<file path="src/rtl/avalon_st_arb_pkg.sv">
// Shared types, limits and helpers for the packet-aware Avalon-ST arbiter.

package avalon_st_arb_pkg;

    typedef enum logic {ARB_IDLE, ARB_LOCKED} arb_state_t;

    localparam int unsigned MAX_INPUTS = 16;
    localparam int unsigned MIN_INPUTS = 2;

    // Modulo-n increment of a round-robin pointer.
    function automatic int unsigned rr_next(input int unsigned ptr, input int unsigned n);
        return (ptr + 1 >= n) ? 0 : ptr + 1;
    endfunction

endpackage

</file>
<file path="src/rtl/avalon_st_arbiter_rr_grant.sv">
// Combinational round-robin picker: first requester at or after ptr, with wrap.

module avalon_st_arbiter_rr_grant #(
    parameter int unsigned N = 4,
    localparam int unsigned CH_W = $clog2(N)
) (
    input  logic [N-1:0]    req,
    input  logic [CH_W-1:0] ptr,
    output logic [N-1:0]    grant,
    output logic [CH_W-1:0] idx,
    output logic            any
);

    logic [CH_W:0]   pos;
    logic [CH_W-1:0] cand;

    always_comb begin
        grant = '0;
        idx   = '0;
        any   = 1'b0;
        pos   = '0;
        cand  = '0;
        for (int k = 0; k < N; k++) begin
            pos = {1'b0, ptr} + (CH_W+1)'(k);
            if (pos >= (CH_W+1)'(N)) begin
                pos = pos - (CH_W+1)'(N);
            end
            cand = pos[CH_W-1:0];
            if (!any && req[cand]) begin
                any         = 1'b1;
                grant[cand] = 1'b1;
                idx         = cand;
            end
        end
    end

endmodule

</file>
<file path="src/rtl/avalon_st_arbiter.sv">
// Packet-aware round-robin merge of N_INPUTS Avalon-ST sources into one tagged stream.
// Define AVALON_ST_ARBITER_CHECK_EN to compile in protocol assertions.

module avalon_st_arbiter
    import avalon_st_arb_pkg::*;
#(
    parameter int unsigned N_INPUTS   = 4,
    parameter int unsigned DATA_WIDTH = 8,
    localparam int unsigned CH_W      = $clog2(N_INPUTS)
) (
    input  logic                           clk,
    input  logic                           rst_n,
    input  logic [N_INPUTS-1:0]            in_valid,
    input  logic [N_INPUTS*DATA_WIDTH-1:0] in_data,
    input  logic [N_INPUTS-1:0]            in_sop,
    input  logic [N_INPUTS-1:0]            in_eop,
    output logic [N_INPUTS-1:0]            in_ready,
    output logic                           out_valid,
    output logic [DATA_WIDTH-1:0]          out_data,
    output logic                           out_sop,
    output logic                           out_eop,
    output logic [CH_W-1:0]                out_channel,
    input  logic                           out_ready
);

    arb_state_t            state;
    arb_state_t            state_nxt;
    logic [CH_W-1:0]       rr_ptr;
    logic [CH_W-1:0]       owner;
    logic [N_INPUTS-1:0]   rr_gnt;
    logic [CH_W-1:0]       rr_idx;
    logic                  rr_any;
    logic [N_INPUTS-1:0]   grant;
    logic [CH_W-1:0]       xfer_idx;
    logic                  xfer;
    logic                  adv;
    logic [DATA_WIDTH-1:0] data_arr [N_INPUTS];

    assign adv      = ~out_valid | out_ready;
    assign in_ready = {N_INPUTS{adv & rst_n}} & grant;

    always_comb begin
        for (int i = 0; i < N_INPUTS; i++) begin
            data_arr[i] = in_data[i*DATA_WIDTH +: DATA_WIDTH];
        end
    end

    avalon_st_arbiter_rr_grant #(
        .N (N_INPUTS)
    ) u_rr_grant (
        .req   (in_valid),
        .ptr   (rr_ptr),
        .grant (rr_gnt),
        .idx   (rr_idx),
        .any   (rr_any)
    );

    always_ff @(posedge clk or negedge rst_n) begin
        if (!rst_n) begin
            state <= ARB_IDLE;
        end else begin
            state <= state_nxt;
        end
    end

    // Lock onto a source from its first beat until its eop.
    always_comb begin
        state_nxt = state;
        case (state)
            ARB_IDLE: begin
                if (xfer && !in_eop[xfer_idx]) begin
                    state_nxt = ARB_LOCKED;
                end
            end
            ARB_LOCKED: begin
                if (xfer && in_eop[owner]) begin
                    state_nxt = ARB_IDLE;
                end
            end
            default: state_nxt = ARB_IDLE;
        endcase
    end

    always_comb begin
        grant    = '0;
        xfer_idx = rr_idx;
        xfer     = 1'b0;
        case (state)
            ARB_IDLE: begin
                grant = rr_gnt;
                xfer  = adv & rr_any;
            end
            ARB_LOCKED: begin
                grant[owner] = 1'b1;
                xfer_idx     = owner;
                xfer         = adv & in_valid[owner];
            end
            default: ;
        endcase
    end

    // Pointer moves past a source only once its packet has ended.
    always_ff @(posedge clk or negedge rst_n) begin
        if (!rst_n) begin
            rr_ptr <= '0;
            owner  <= '0;
        end else if (xfer) begin
            if (in_eop[xfer_idx]) begin
                rr_ptr <= CH_W'(rr_next(32'(xfer_idx), N_INPUTS));
            end else if (state == ARB_IDLE) begin
                owner <= xfer_idx;
            end
        end
    end

    always_ff @(posedge clk or negedge rst_n) begin
        if (!rst_n) begin
            out_valid   <= 1'b0;
            out_data    <= '0;
            out_sop     <= 1'b0;
            out_eop     <= 1'b0;
            out_channel <= '0;
        end else if (adv) begin
            out_valid <= xfer;
            if (xfer) begin
                out_data    <= data_arr[xfer_idx];
                out_sop     <= in_sop[xfer_idx];
                out_eop     <= in_eop[xfer_idx];
                out_channel <= xfer_idx;
            end
        end
    end

`ifdef AVALON_ST_ARBITER_CHECK_EN
    initial begin
        if (N_INPUTS < MIN_INPUTS || N_INPUTS > MAX_INPUTS) begin
            $fatal(1, "avalon_st_arbiter: N_INPUTS=%0d out of range", N_INPUTS);
        end
    end

    a_grant_onehot0: assert property (@(posedge clk) disable iff (!rst_n)
        $onehot0(grant))
        else $error("avalon_st_arbiter: grant not one-hot-or-zero");

    a_idle_sop: assert property (@(posedge clk) disable iff (!rst_n)
        (state == ARB_IDLE && xfer) |-> in_sop[xfer_idx])
        else $error("avalon_st_arbiter: packet start without sop");

    a_locked_sop: assert property (@(posedge clk) disable iff (!rst_n)
        (state == ARB_LOCKED && xfer) |-> !in_sop[owner])
        else $error("avalon_st_arbiter: sop inside locked packet");

    a_out_stable: assert property (@(posedge clk) disable iff (!rst_n)
        (out_valid && !out_ready) |=> (out_valid && $stable(out_data) && $stable(out_sop)
                                       && $stable(out_eop) && $stable(out_channel)))
        else $error("avalon_st_arbiter: output changed under backpressure");

    for (genvar g = 0; g < N_INPUTS; g++) begin : g_valid_hold
        a_valid_hold: assert property (@(posedge clk) disable iff (!rst_n)
            (in_valid[g] && !in_ready[g]) |=> in_valid[g])
            else $error("avalon_st_arbiter: in_valid[%0d] dropped before handshake", g);
    end
`endif

endmodule

</file>
<file path="config.mk">
export PLATFORM = asap7
export DESIGN_NAME = avalon_st_arbiter
export DESIGN_NICKNAME = d
export VERILOG_FILES = /design/src/rtl/avalon_st_arb_pkg.sv /design/src/rtl/avalon_st_arbiter_rr_grant.sv /design/src/rtl/avalon_st_arbiter.sv
export SDC_FILE = /design/constraint.sdc
export NUM_CORES = 1
export LEC_CHECK = 0
export ABC_AREA = 1
export BUFFER_PORTS_ARGS = -buffer_cell BUFx2_ASAP7_75t_R
export CAP_MARGIN = 20
export CORE_ASPECT_RATIO = 0.9
export CORE_UTILIZATION = 58
export CORNER = WC
export CTS_CLUSTER_DIAMETER = 20
export CTS_CLUSTER_SIZE = 8
export DETAILED_ROUTE_END_ITERATION = 16
export PLACE_DENSITY = 0.83
export SLEW_MARGIN = 20
export SYNTH_ARGS = -nofsm -noshare
export SYNTH_HDL_FRONTEND = slang
export SYNTH_SLANG_ARGS = --single-unit
</file>
<file path="constraint.sdc">
# times in ps, capacitances in fF
create_clock -name clk -period 1197 [get_ports clk]
set_clock_uncertainty 15 [all_clocks]
set_input_delay 239.4 -clock clk [delete_from_list [all_inputs] [get_ports clk]]
set_output_delay 239.4 -clock clk [all_outputs]
set_load 10 [all_outputs]
</file>
==> flow_summary.yaml, run 1 <==
status:
  status: "completed"
cts:
  cts.path.max_buffers: 2
  clk_pin_slew_worst_paths_ps: 44
  clk_latency_ps: 64
  htreeDepth: 1
  post-cts-setup-buffers: 0
  cts_resized: 0
  cts-buffers-inserted: 3
  cts-root-buf: "BUFx2"
  ctsHoldBuffers: 0
  cts_num_sinks: 18
  cts_tree: "done"
sta:
  relSlewSlack: 0.276
  slew_viol_final: 0
  finalCritPeriodShare: 0.835
  fin_setup_tns_ps: 0
  hold_viol_final: 0
  worst_slew_pin_slew_ps: 232
  rsz0062_at_grt: "false"
  period_needed_ps: 1000
  fmax_mhz: 1000
  setup_viol: 0
place:
  portBuffers: 63
  gp_congestion: 0.540
  dp_hpwl_um: 516
grt:
  grt_pass1_vias: 2196
  grt_usage: 0.0902
  grt_max_degree: 20
  overflow: 0
  grt_pass1_wl_um: 976
route:
  drc: 0
  ant_nets: 0
  firstDrtPassIters: 3
  wl_m3_um: 255
  drtIter0Drc: 26
  drt-vias-per-instance: 6.30
  wire_per_inst_um: 1.62
  drt-total-wl_um: 605
  drt-m2-wl_um: 223
  wl_m4_um: 81
  vias: 2356
synthesis:
  ys_seq_elements: 18
  synth_cell_type_count: 28
  netlist_instances: 251
  syn_area_um2: 29.8
  avgSynthCellArea_um2: 0.119
  ys_warn_count: 1
  ys_seq_area_frac: 0.229
floorplan:
  core_um2: 48.6
  dieArea_um2: 84.1
  ios: 64
  initial_utilization: 0.612
  rows: 24
  die_w_um: 9.55
  fp.dieH_um: 8.80
setup_path:
  end_kind: "output pin"
  crit_required_ps: 943
  r2r_slack_ps: 404
  worstPathMaxFanout: 17
  cp-start-kind: "register"
  crit_type: "reg -> out"
  critPathArrivalTime_ps: 745
worst_hold_path:
  hold_class: "reg -> reg"
final_layout:
  nets: 375
  diodes: 0
  layout_commonest_cell: "BUFx2"
  drive_gt1_frac: 0.408
  syn_to_final_growth_pct: 19.3
  layout_common_cells: "BUFx2, NAND2x1, INVx1"
  fill_cells: 266
flow_run:
  maxCapViolCount: 0
==> synthesized netlist by cell type <==
| master | count | area, µm² |
|---|---|---|
| AND2x2 | 4 | 0.350 |
| AND3x1 | 5 | 0.437 |
| AO21x1 | 22 | 1.92 |
| AO21x2 | 8 | 0.816 |
| AO32x1 | 1 | 0.117 |
| AOI21x1 | 13 | 1.52 |
| AOI22x1 | 9 | 1.31 |
| BUFx12f | 2 | 0.525 |
| BUFx2 | 4 | 0.292 |
| BUFx3 | 1 | 0.0875 |
| BUFx6f | 3 | 0.437 |
| DFFASRHQNx1 | 18 | 6.82 |
| INVx1 | 32 | 1.40 |
| INVx2 | 1 | 0.0583 |
| INVx3 | 1 | 0.0729 |
| INVx5 | 1 | 0.102 |
| NAND2x1 | 37 | 3.24 |
| NAND2x2 | 17 | 2.48 |
| NAND3x1 | 3 | 0.481 |
| NOR2x1 | 18 | 1.57 |
| NOR2x2 | 7 | 1.02 |
| OA21x2 | 15 | 1.53 |
| OAI21x1 | 16 | 1.87 |
| OR2x2 | 9 | 0.787 |
| TIEHIx1 | 1 | 0.0437 |
| XNOR2x1 | 1 | 0.175 |
| XNOR2x2 | 1 | 0.160 |
| XOR2x2 | 1 | 0.160 |
==> routing by layer <==
layer	track usage	part of all wire
M7	0	0
M6	0	0
M5	0.0405	0.073
M4	0.0310	0.13
M3	0.155	0.42
M2	0.218	0.37
==> path summary, 6_finish.rpt <==
path                              from     endpoint  depth (start not counted)
hold / removal             out_data[2]  out_data[2]                          2
setup / recovery             rr_ptr[0]  in_ready[2]                         10
hold reg to reg            out_data[2]  out_data[2]                          2
min in group asynchronous        rst_n    out_valid                          1
max in group asynchronous        rst_n      out_sop                          1
setup reg to reg             rr_ptr[0]    rr_ptr[0]                         13
==> critical path, stage by stage, from the launching register on <==
cell and delay (ps):
DFFASRHQNx1 190, INVx5 60, NAND2x1 43, AOI21x1 35
NOR2x2 44, NAND2x1 23, OAI21x1 28, INVx1 22
AOI21x1 102, AND3x1 69, BUFx2 60
==> state kept, by name, indices dropped and copies added (netlist names) <==
register,count
out_data,8
out_channel,2
owner,2
rr_ptr,2
out_eop,1
out_sop,1
out_valid,1
state,1
==> cells by family after synthesis <==
logic type / synth area share
other: 0.00147
AO/OA/AOI/OAI: 0.305
XOR/XNOR: 0.0166
AND/OR/NAND/NOR: 0.348
buffers and inverters: 0.0999
flip-flops: 0.229
==> per-stage QoR <==
stage	instance area [µm²]	hold slack (ps)	setup slack, ps	std cells	util
after detailed placement	35.3	85.4	251	371	0.726
after global placement	35.3	86.0	256	371	0.726
final	35.5	85.4	197	374	0.731
after floorplan	30.5	82.5	332	268	-
after CTS	35.5	85.0	199	374	0.731
after global routing	35.5	89.5	171	374	0.731
==> final cells by class <==
cell class | instances | area, µm² | area share
multi-input combinational | 187 | 19.9 | 0.561
timing repair buffer | 65 | 4.74 | 0.133
clock buffer | 3 | 0.219 | 0.00615
tap | 48 | 1.40 | 0.0394
tie | 18 | 0.787 | 0.0221
sequential | 18 | 6.82 | 0.192
inverter | 35 | 1.63 | 0.0459
Power of run 1 is left out: the tool's default activity adds up to more than one toggle a clock period on the data nets, which glitch-free logic cannot reach.
==> inputs of run 2 (changes only) <==
--- a/config.mk
+++ b/config.mk
@@ -9,12 +9,12 @@
 export BUFFER_PORTS_ARGS = -buffer_cell BUFx2_ASAP7_75t_R
 export CAP_MARGIN = 20
 export CORE_ASPECT_RATIO = 0.9
-export CORE_UTILIZATION = 58
+export CORE_UTILIZATION = 54
 export CORNER = WC
 export CTS_CLUSTER_DIAMETER = 20
 export CTS_CLUSTER_SIZE = 8
 export DETAILED_ROUTE_END_ITERATION = 16
-export PLACE_DENSITY = 0.83
+export PLACE_DENSITY = 0.78
 export SLEW_MARGIN = 20
 export SYNTH_ARGS = -nofsm -noshare
 export SYNTH_HDL_FRONTEND = slang
==> constraint.sdc (replaced) <==
# times in ps, capacitances in fF
create_clock -name clk -period 1030 [get_ports clk]
set_clock_uncertainty 15 [all_clocks]
set_input_delay 206 -clock clk [delete_from_list [all_inputs] [get_ports clk]]
set_output_delay 206 -clock clk [all_outputs]
set_load 10 [all_outputs]
==> run 2 against run 1 <==
  * Core utilization fell by 4.6 points
  * Sequential cell count did not move
  * Sequential share of layout area fell by 0.20 points
  * Critical endpoint is now in_ready[0]
  * Worst hold slack got worse by 0.53 ps
  * Die area rose by 5.7%
  * Non-clock buffer count rose by 2
  * Setup slack got worse by 47 ps
  * First-iteration DRC count rose by 100%
  * Wire length fell by 1.3%
  * Register-to-register slack got worse by 140 ps
  * Critical path depth rose by 1
  * Clock-buffer cell count rose by 1
  * Largest cell class unchanged
==> flow_summary.yaml, run 2 (same netlist as run 1, synthesis figures left out) <==
grt:
  overflow: 0
  grt_pass1_wl_um: 1020
  grt_max_degree: 20
  grt_usage: 0.0878
  grt_pass1_vias: 2224
place:
  dp_hpwl_um: 511
  gp_congestion: 0.547
  portBuffers: 63
sta:
  fmax_mhz: 1140
  rsz0062_at_grt: "false"
  relSlewSlack: 0.379
  hold_viol_final: 0
  fin_setup_tns_ps: 0
  worst_slew_pin_slew_ps: 199
  setup_viol: 0
  period_needed_ps: 880
  slew_viol_final: 0
  finalCritPeriodShare: 0.854
cts:
  cts_num_sinks: 18
  post-cts-setup-buffers: 0
  clk_latency_ps: 68
  cts_tree: "done"
  clk_pin_slew_worst_paths_ps: 49
  cts.path.max_buffers: 2
  ctsHoldBuffers: 0
  cts_resized: 0
  htreeDepth: 1
  cts-buffers-inserted: 3
  cts-root-buf: "BUFx2"
final_layout:
  largest_reg_flops: 8
  nets: 377
  layout_common_cells: "BUFx2, NAND2x1, INVx1"
  drive_gt1_frac: 0.413
  layout_commonest_cell: "BUFx2"
  fill_cells: 319
  regMostFlops: "out_data"
  syn_to_final_growth_pct: 20.6
  diodes: 0
route:
  drt-total-wl_um: 597
  wire_per_inst_um: 1.58
  ant_nets: 0
  vias: 2333
  drc: 0
  firstDrtPassIters: 3
  drtIter0Drc: 52
  drt-vias-per-instance: 6.16
setup_path:
  worst_path_max_delay_cell: "DFFASRHQNx1"
  critPathMaxStageDelay_ps: 178
  critPathTopFamily: "flip-flops"
  cp-start-kind: "register"
  worstPathMaxFanout: 10
  cp.buffers_inverters: 2
  crit_required_ps: 809
  crit_chain: "BUFx2, NAND2x2, NAND2x1, NOR2x2, AOI21x1, NAND2x1, AO21x1, AOI21x1, OA21x2, OA21x2, BUFx2"
  critPathArrivalTime_ps: 659
  end_kind: "output pin"
  crit_type: "reg -> out"
worst_hold_path:
  hold_class: "reg -> reg"
floorplan:
  core_um2: 52.5
  initial_utilization: 0.568
  fp.dieH_um: 9.05
  die_w_um: 9.83
  dieArea_um2: 88.9
  rows: 25
  ios: 64
status:
  status: "completed"
flow_run:
  maxCapViolCount: 0
-- run 2: cell types whose count changed in the layout (fill, tap and decap cells not counted) --
cell,delta
BUFx2,+2
BUFx8,+1
-- run 2: final timing paths --
| path | endpoint | cells after the start | slack (ps) | startpoint |
|---|---|---|---|---|
| worst max-delay path | in_ready[0] | 11 | 150 | rr_ptr[0] |
| worst min-delay path | out_data[2] | 2 | 85 | out_data[2] |
| worst max register to register | rr_ptr[1] | 11 | 262 | rr_ptr[0] |
| worst min register to register | out_data[2] | 2 | 85 | out_data[2] |
| max in group asynchronous | state | 1 | 833 | rst_n |
| min in group asynchronous | out_channel[1] | 1 | 126 | rst_n |
-- run 2: metrics by stage --
stage | cells | setup slack (ps) | util | instance area [µm²] | hold WS, ps
floorplan | 268 | 232 | - | 30.5 | 82.5
global placement | 375 | 240 | 0.677 | 35.5 | 85.9
detailed placement | 375 | 238 | 0.677 | 35.5 | 85.5
CTS | 379 | 151 | 0.684 | 35.9 | 85.4
global route | 379 | 125 | 0.684 | 35.9 | 87.1
finish | 379 | 150 | 0.684 | 35.9 | 84.8
-- run 2: area by class of cell --
class | count | area (µm²) | share of cell area
tap | 50 | 1.46 | 0.0406
clock buffer | 4 | 0.394 | 0.0110
tie | 18 | 0.787 | 0.0219
inverter | 35 | 1.63 | 0.0455
timing repair buffer | 67 | 4.88 | 0.136
multi-input combinational | 187 | 19.9 | 0.555
sequential | 18 | 6.82 | 0.190
-- run 2: worst reg2reg max path: cells and delay by family, from the launching register on --
kind	cells	stage delay (ps)
buffers and inverters	2	157
flip-flops	1	178
AO/OA/AOI/OAI	4	180
AND/OR/NAND/NOR	5	217
-- run 2: per-layer routing --
layer	global-route usage	routed length (µm)	part of all wire	up-vias
M4	0.0305	63	0.11	41
M1	-	-	-	945
M6	0	0	0	0
M5	0.0313	35	0.059	0
M2	0.197	223	0.37	1214
M3	0.169	274	0.46	133
M7	0	0	0	-
Power of run 2 is left out for the same reason.
==> inputs of run 3 (changes only) <==
--- a/config.mk
+++ b/config.mk
@@ -9,12 +9,12 @@
 export BUFFER_PORTS_ARGS = -buffer_cell BUFx2_ASAP7_75t_R
 export CAP_MARGIN = 20
 export CORE_ASPECT_RATIO = 0.9
-export CORE_UTILIZATION = 54
+export CORE_UTILIZATION = 58
 export CORNER = WC
 export CTS_CLUSTER_DIAMETER = 20
 export CTS_CLUSTER_SIZE = 8
 export DETAILED_ROUTE_END_ITERATION = 16
-export PLACE_DENSITY = 0.78
+export PLACE_DENSITY = 0.83
 export SLEW_MARGIN = 20
 export SYNTH_ARGS = -nofsm -noshare
 export SYNTH_HDL_FRONTEND = slang
==> constraint.sdc (replaced) <==
# times in ps, capacitances in fF
create_clock -name clk -period 1039 [get_ports clk]
set_clock_uncertainty 15 [all_clocks]
set_input_delay 207.8 -clock clk [delete_from_list [all_inputs] [get_ports clk]]
set_output_delay 207.8 -clock clk [all_outputs]
set_load 10 [all_outputs]
==> run 3 against run 2 <==
  * Final area shrank 0.16%
  * Sequential share of layout area hardly changed
  * Via count grew 0.21%
  * Wire length shrank 1.8%
==> flow_summary.yaml, run 3 (same netlist as run 1, synthesis figures left out) <==
final_layout:
  drive_gt1_frac: 0.413
  nets: 377
  multi_input_area_um2: 19.9
  regMostFlops: "out_data"
  layout_common_cells: "BUFx2, NAND2x1, INVx1"
  diodes: 0
  layout_commonest_cell: "BUFx2"
  regArea_um2: 6.82
  final_area_um2: 35.9
  syn_to_final_growth_pct: 20.4
  fill_cells: 287
  largest_reg_flops: 8
route:
  vias: 2338
  wire_per_inst_um: 1.55
  drt-vias-per-instance: 6.20
  drtIter0Drc: 48
  drc: 0
  firstDrtPassIters: 3
  drt-total-wl_um: 586
  ant_nets: 0
floorplan:
  dieArea_um2: 84.1
  ios: 64
  rows: 24
  core_um2: 48.6
  initial_utilization: 0.612
  die_w_um: 9.55
  fp.dieH_um: 8.80
place:
  portBuffers: 63
  place_area_um2: 35.5
  gp_congestion: 0.536
  dp_hpwl_um: 502
cts:
  cts_num_sinks: 18
  clk_pin_slew_worst_paths_ps: 50
  htreeDepth: 1
  cts-buffers-inserted: 3
  cts_tree: "done"
  post-cts-setup-buffers: 0
  ctsHoldBuffers: 0
  cts-root-buf: "BUFx2"
  cts.path.max_buffers: 2
  clk_latency_ps: 67
  cts_resized: 0
grt:
  grtUsagem4: 0.0360
  grt_use_m2: 0.217
  grt_max_degree: 20
  use_m3: 0.157
  overflow: 0
  grt_pass1_vias: 2138
  grt_pass1_wl_um: 983
  grt_usage: 0.0904
  grt.busiest_layer: "M2"
sta:
  fmax_mhz: 1120
  relSlewSlack: 0.414
  slew_viol_final: 0
  period_needed_ps: 894
  fin_setup_tns_ps: 0
  hold_viol_final: 0
  worst_slew_pin_slew_ps: 187
  finalCritPeriodShare: 0.861
  rsz0062_at_grt: "false"
  setup_viol: 0
setup_path:
  crit_type: "reg -> out"
  worstReg2RegStart: "rr_ptr[0]"
  cp-start-kind: "register"
  worstPathMaxFanout: 8
  r2r_slack_ps: 267
  r2r-end: "rr_ptr[0]"
  crit_required_ps: 816
  critPathArrivalTime_ps: 672
  ff2ff_path_depth: 12
  end_kind: "output pin"
status:
  status: "completed"
worst_hold_path:
  holdCritStartpoint: "out_data[2]"
  hold_class: "reg -> reg"
  hold_depth: 2
  whs_endpoint: "out_data[2]"
flow_run:
  maxCapViolCount: 0
==> run 3: worst max-delay path, stage by stage (launching register included) <==
cell         delay, ps
DFFASRHQNx1        174
BUFx2               89
NAND2x2             25
AOI21x1             35
NOR2x2              44
NAND2x1             29
OAI21x1             24
OAI21x1             66
AND3x1              56
BUFx2               60
==> run 3: worst max-delay path by stage <==
stage,endpoint,startpoint,depth (start not counted)
finish,in_ready[1],rr_ptr[0],9
floorplan,in_ready[1],in_valid[2],9
global route,in_ready[1],rr_ptr[0],9
CTS,in_ready[1],rr_ptr[0],9
detailed placement,in_ready[1],in_valid[1],10
global placement,in_ready[1],in_valid[2],11
==> run 3: metrics by stage <==
| stage | util | cells | setup WS [ps] | hold WS, ps |
|---|---|---|---|---|
| after detailed placement | 0.729 | 373 | 224 | 86.0 |
| after floorplan | - | 268 | 237 | 82.5 |
| after CTS | 0.737 | 377 | 141 | 85.6 |
| final | 0.737 | 377 | 145 | 85.5 |
| after global routing | 0.737 | 377 | 113 | 88.2 |
| after global placement | 0.729 | 373 | 232 | 86.0 |
==> run 3: area by class of cell <==
| class | count | share of cell area |
|---|---|---|
| timing repair buffer | 67 | 0.136 |
| tie | 18 | 0.0220 |
| multi-input combinational | 187 | 0.556 |
| sequential | 18 | 0.190 |
| tap | 48 | 0.0390 |
| clock buffer | 4 | 0.0110 |
| inverter | 35 | 0.0455 |
==> run 3: metal layers <==
layer  vias to the layer above  part of all wire  wire length, µm
M7                           -                 0                0
M6                           0                 0                0
M5                           0             0.073               43
M4                          47              0.14               81
M3                         147              0.43              254
M2                        1198              0.35              206
M1                         946                 -                -
Power of run 3 is left out for the same reason.
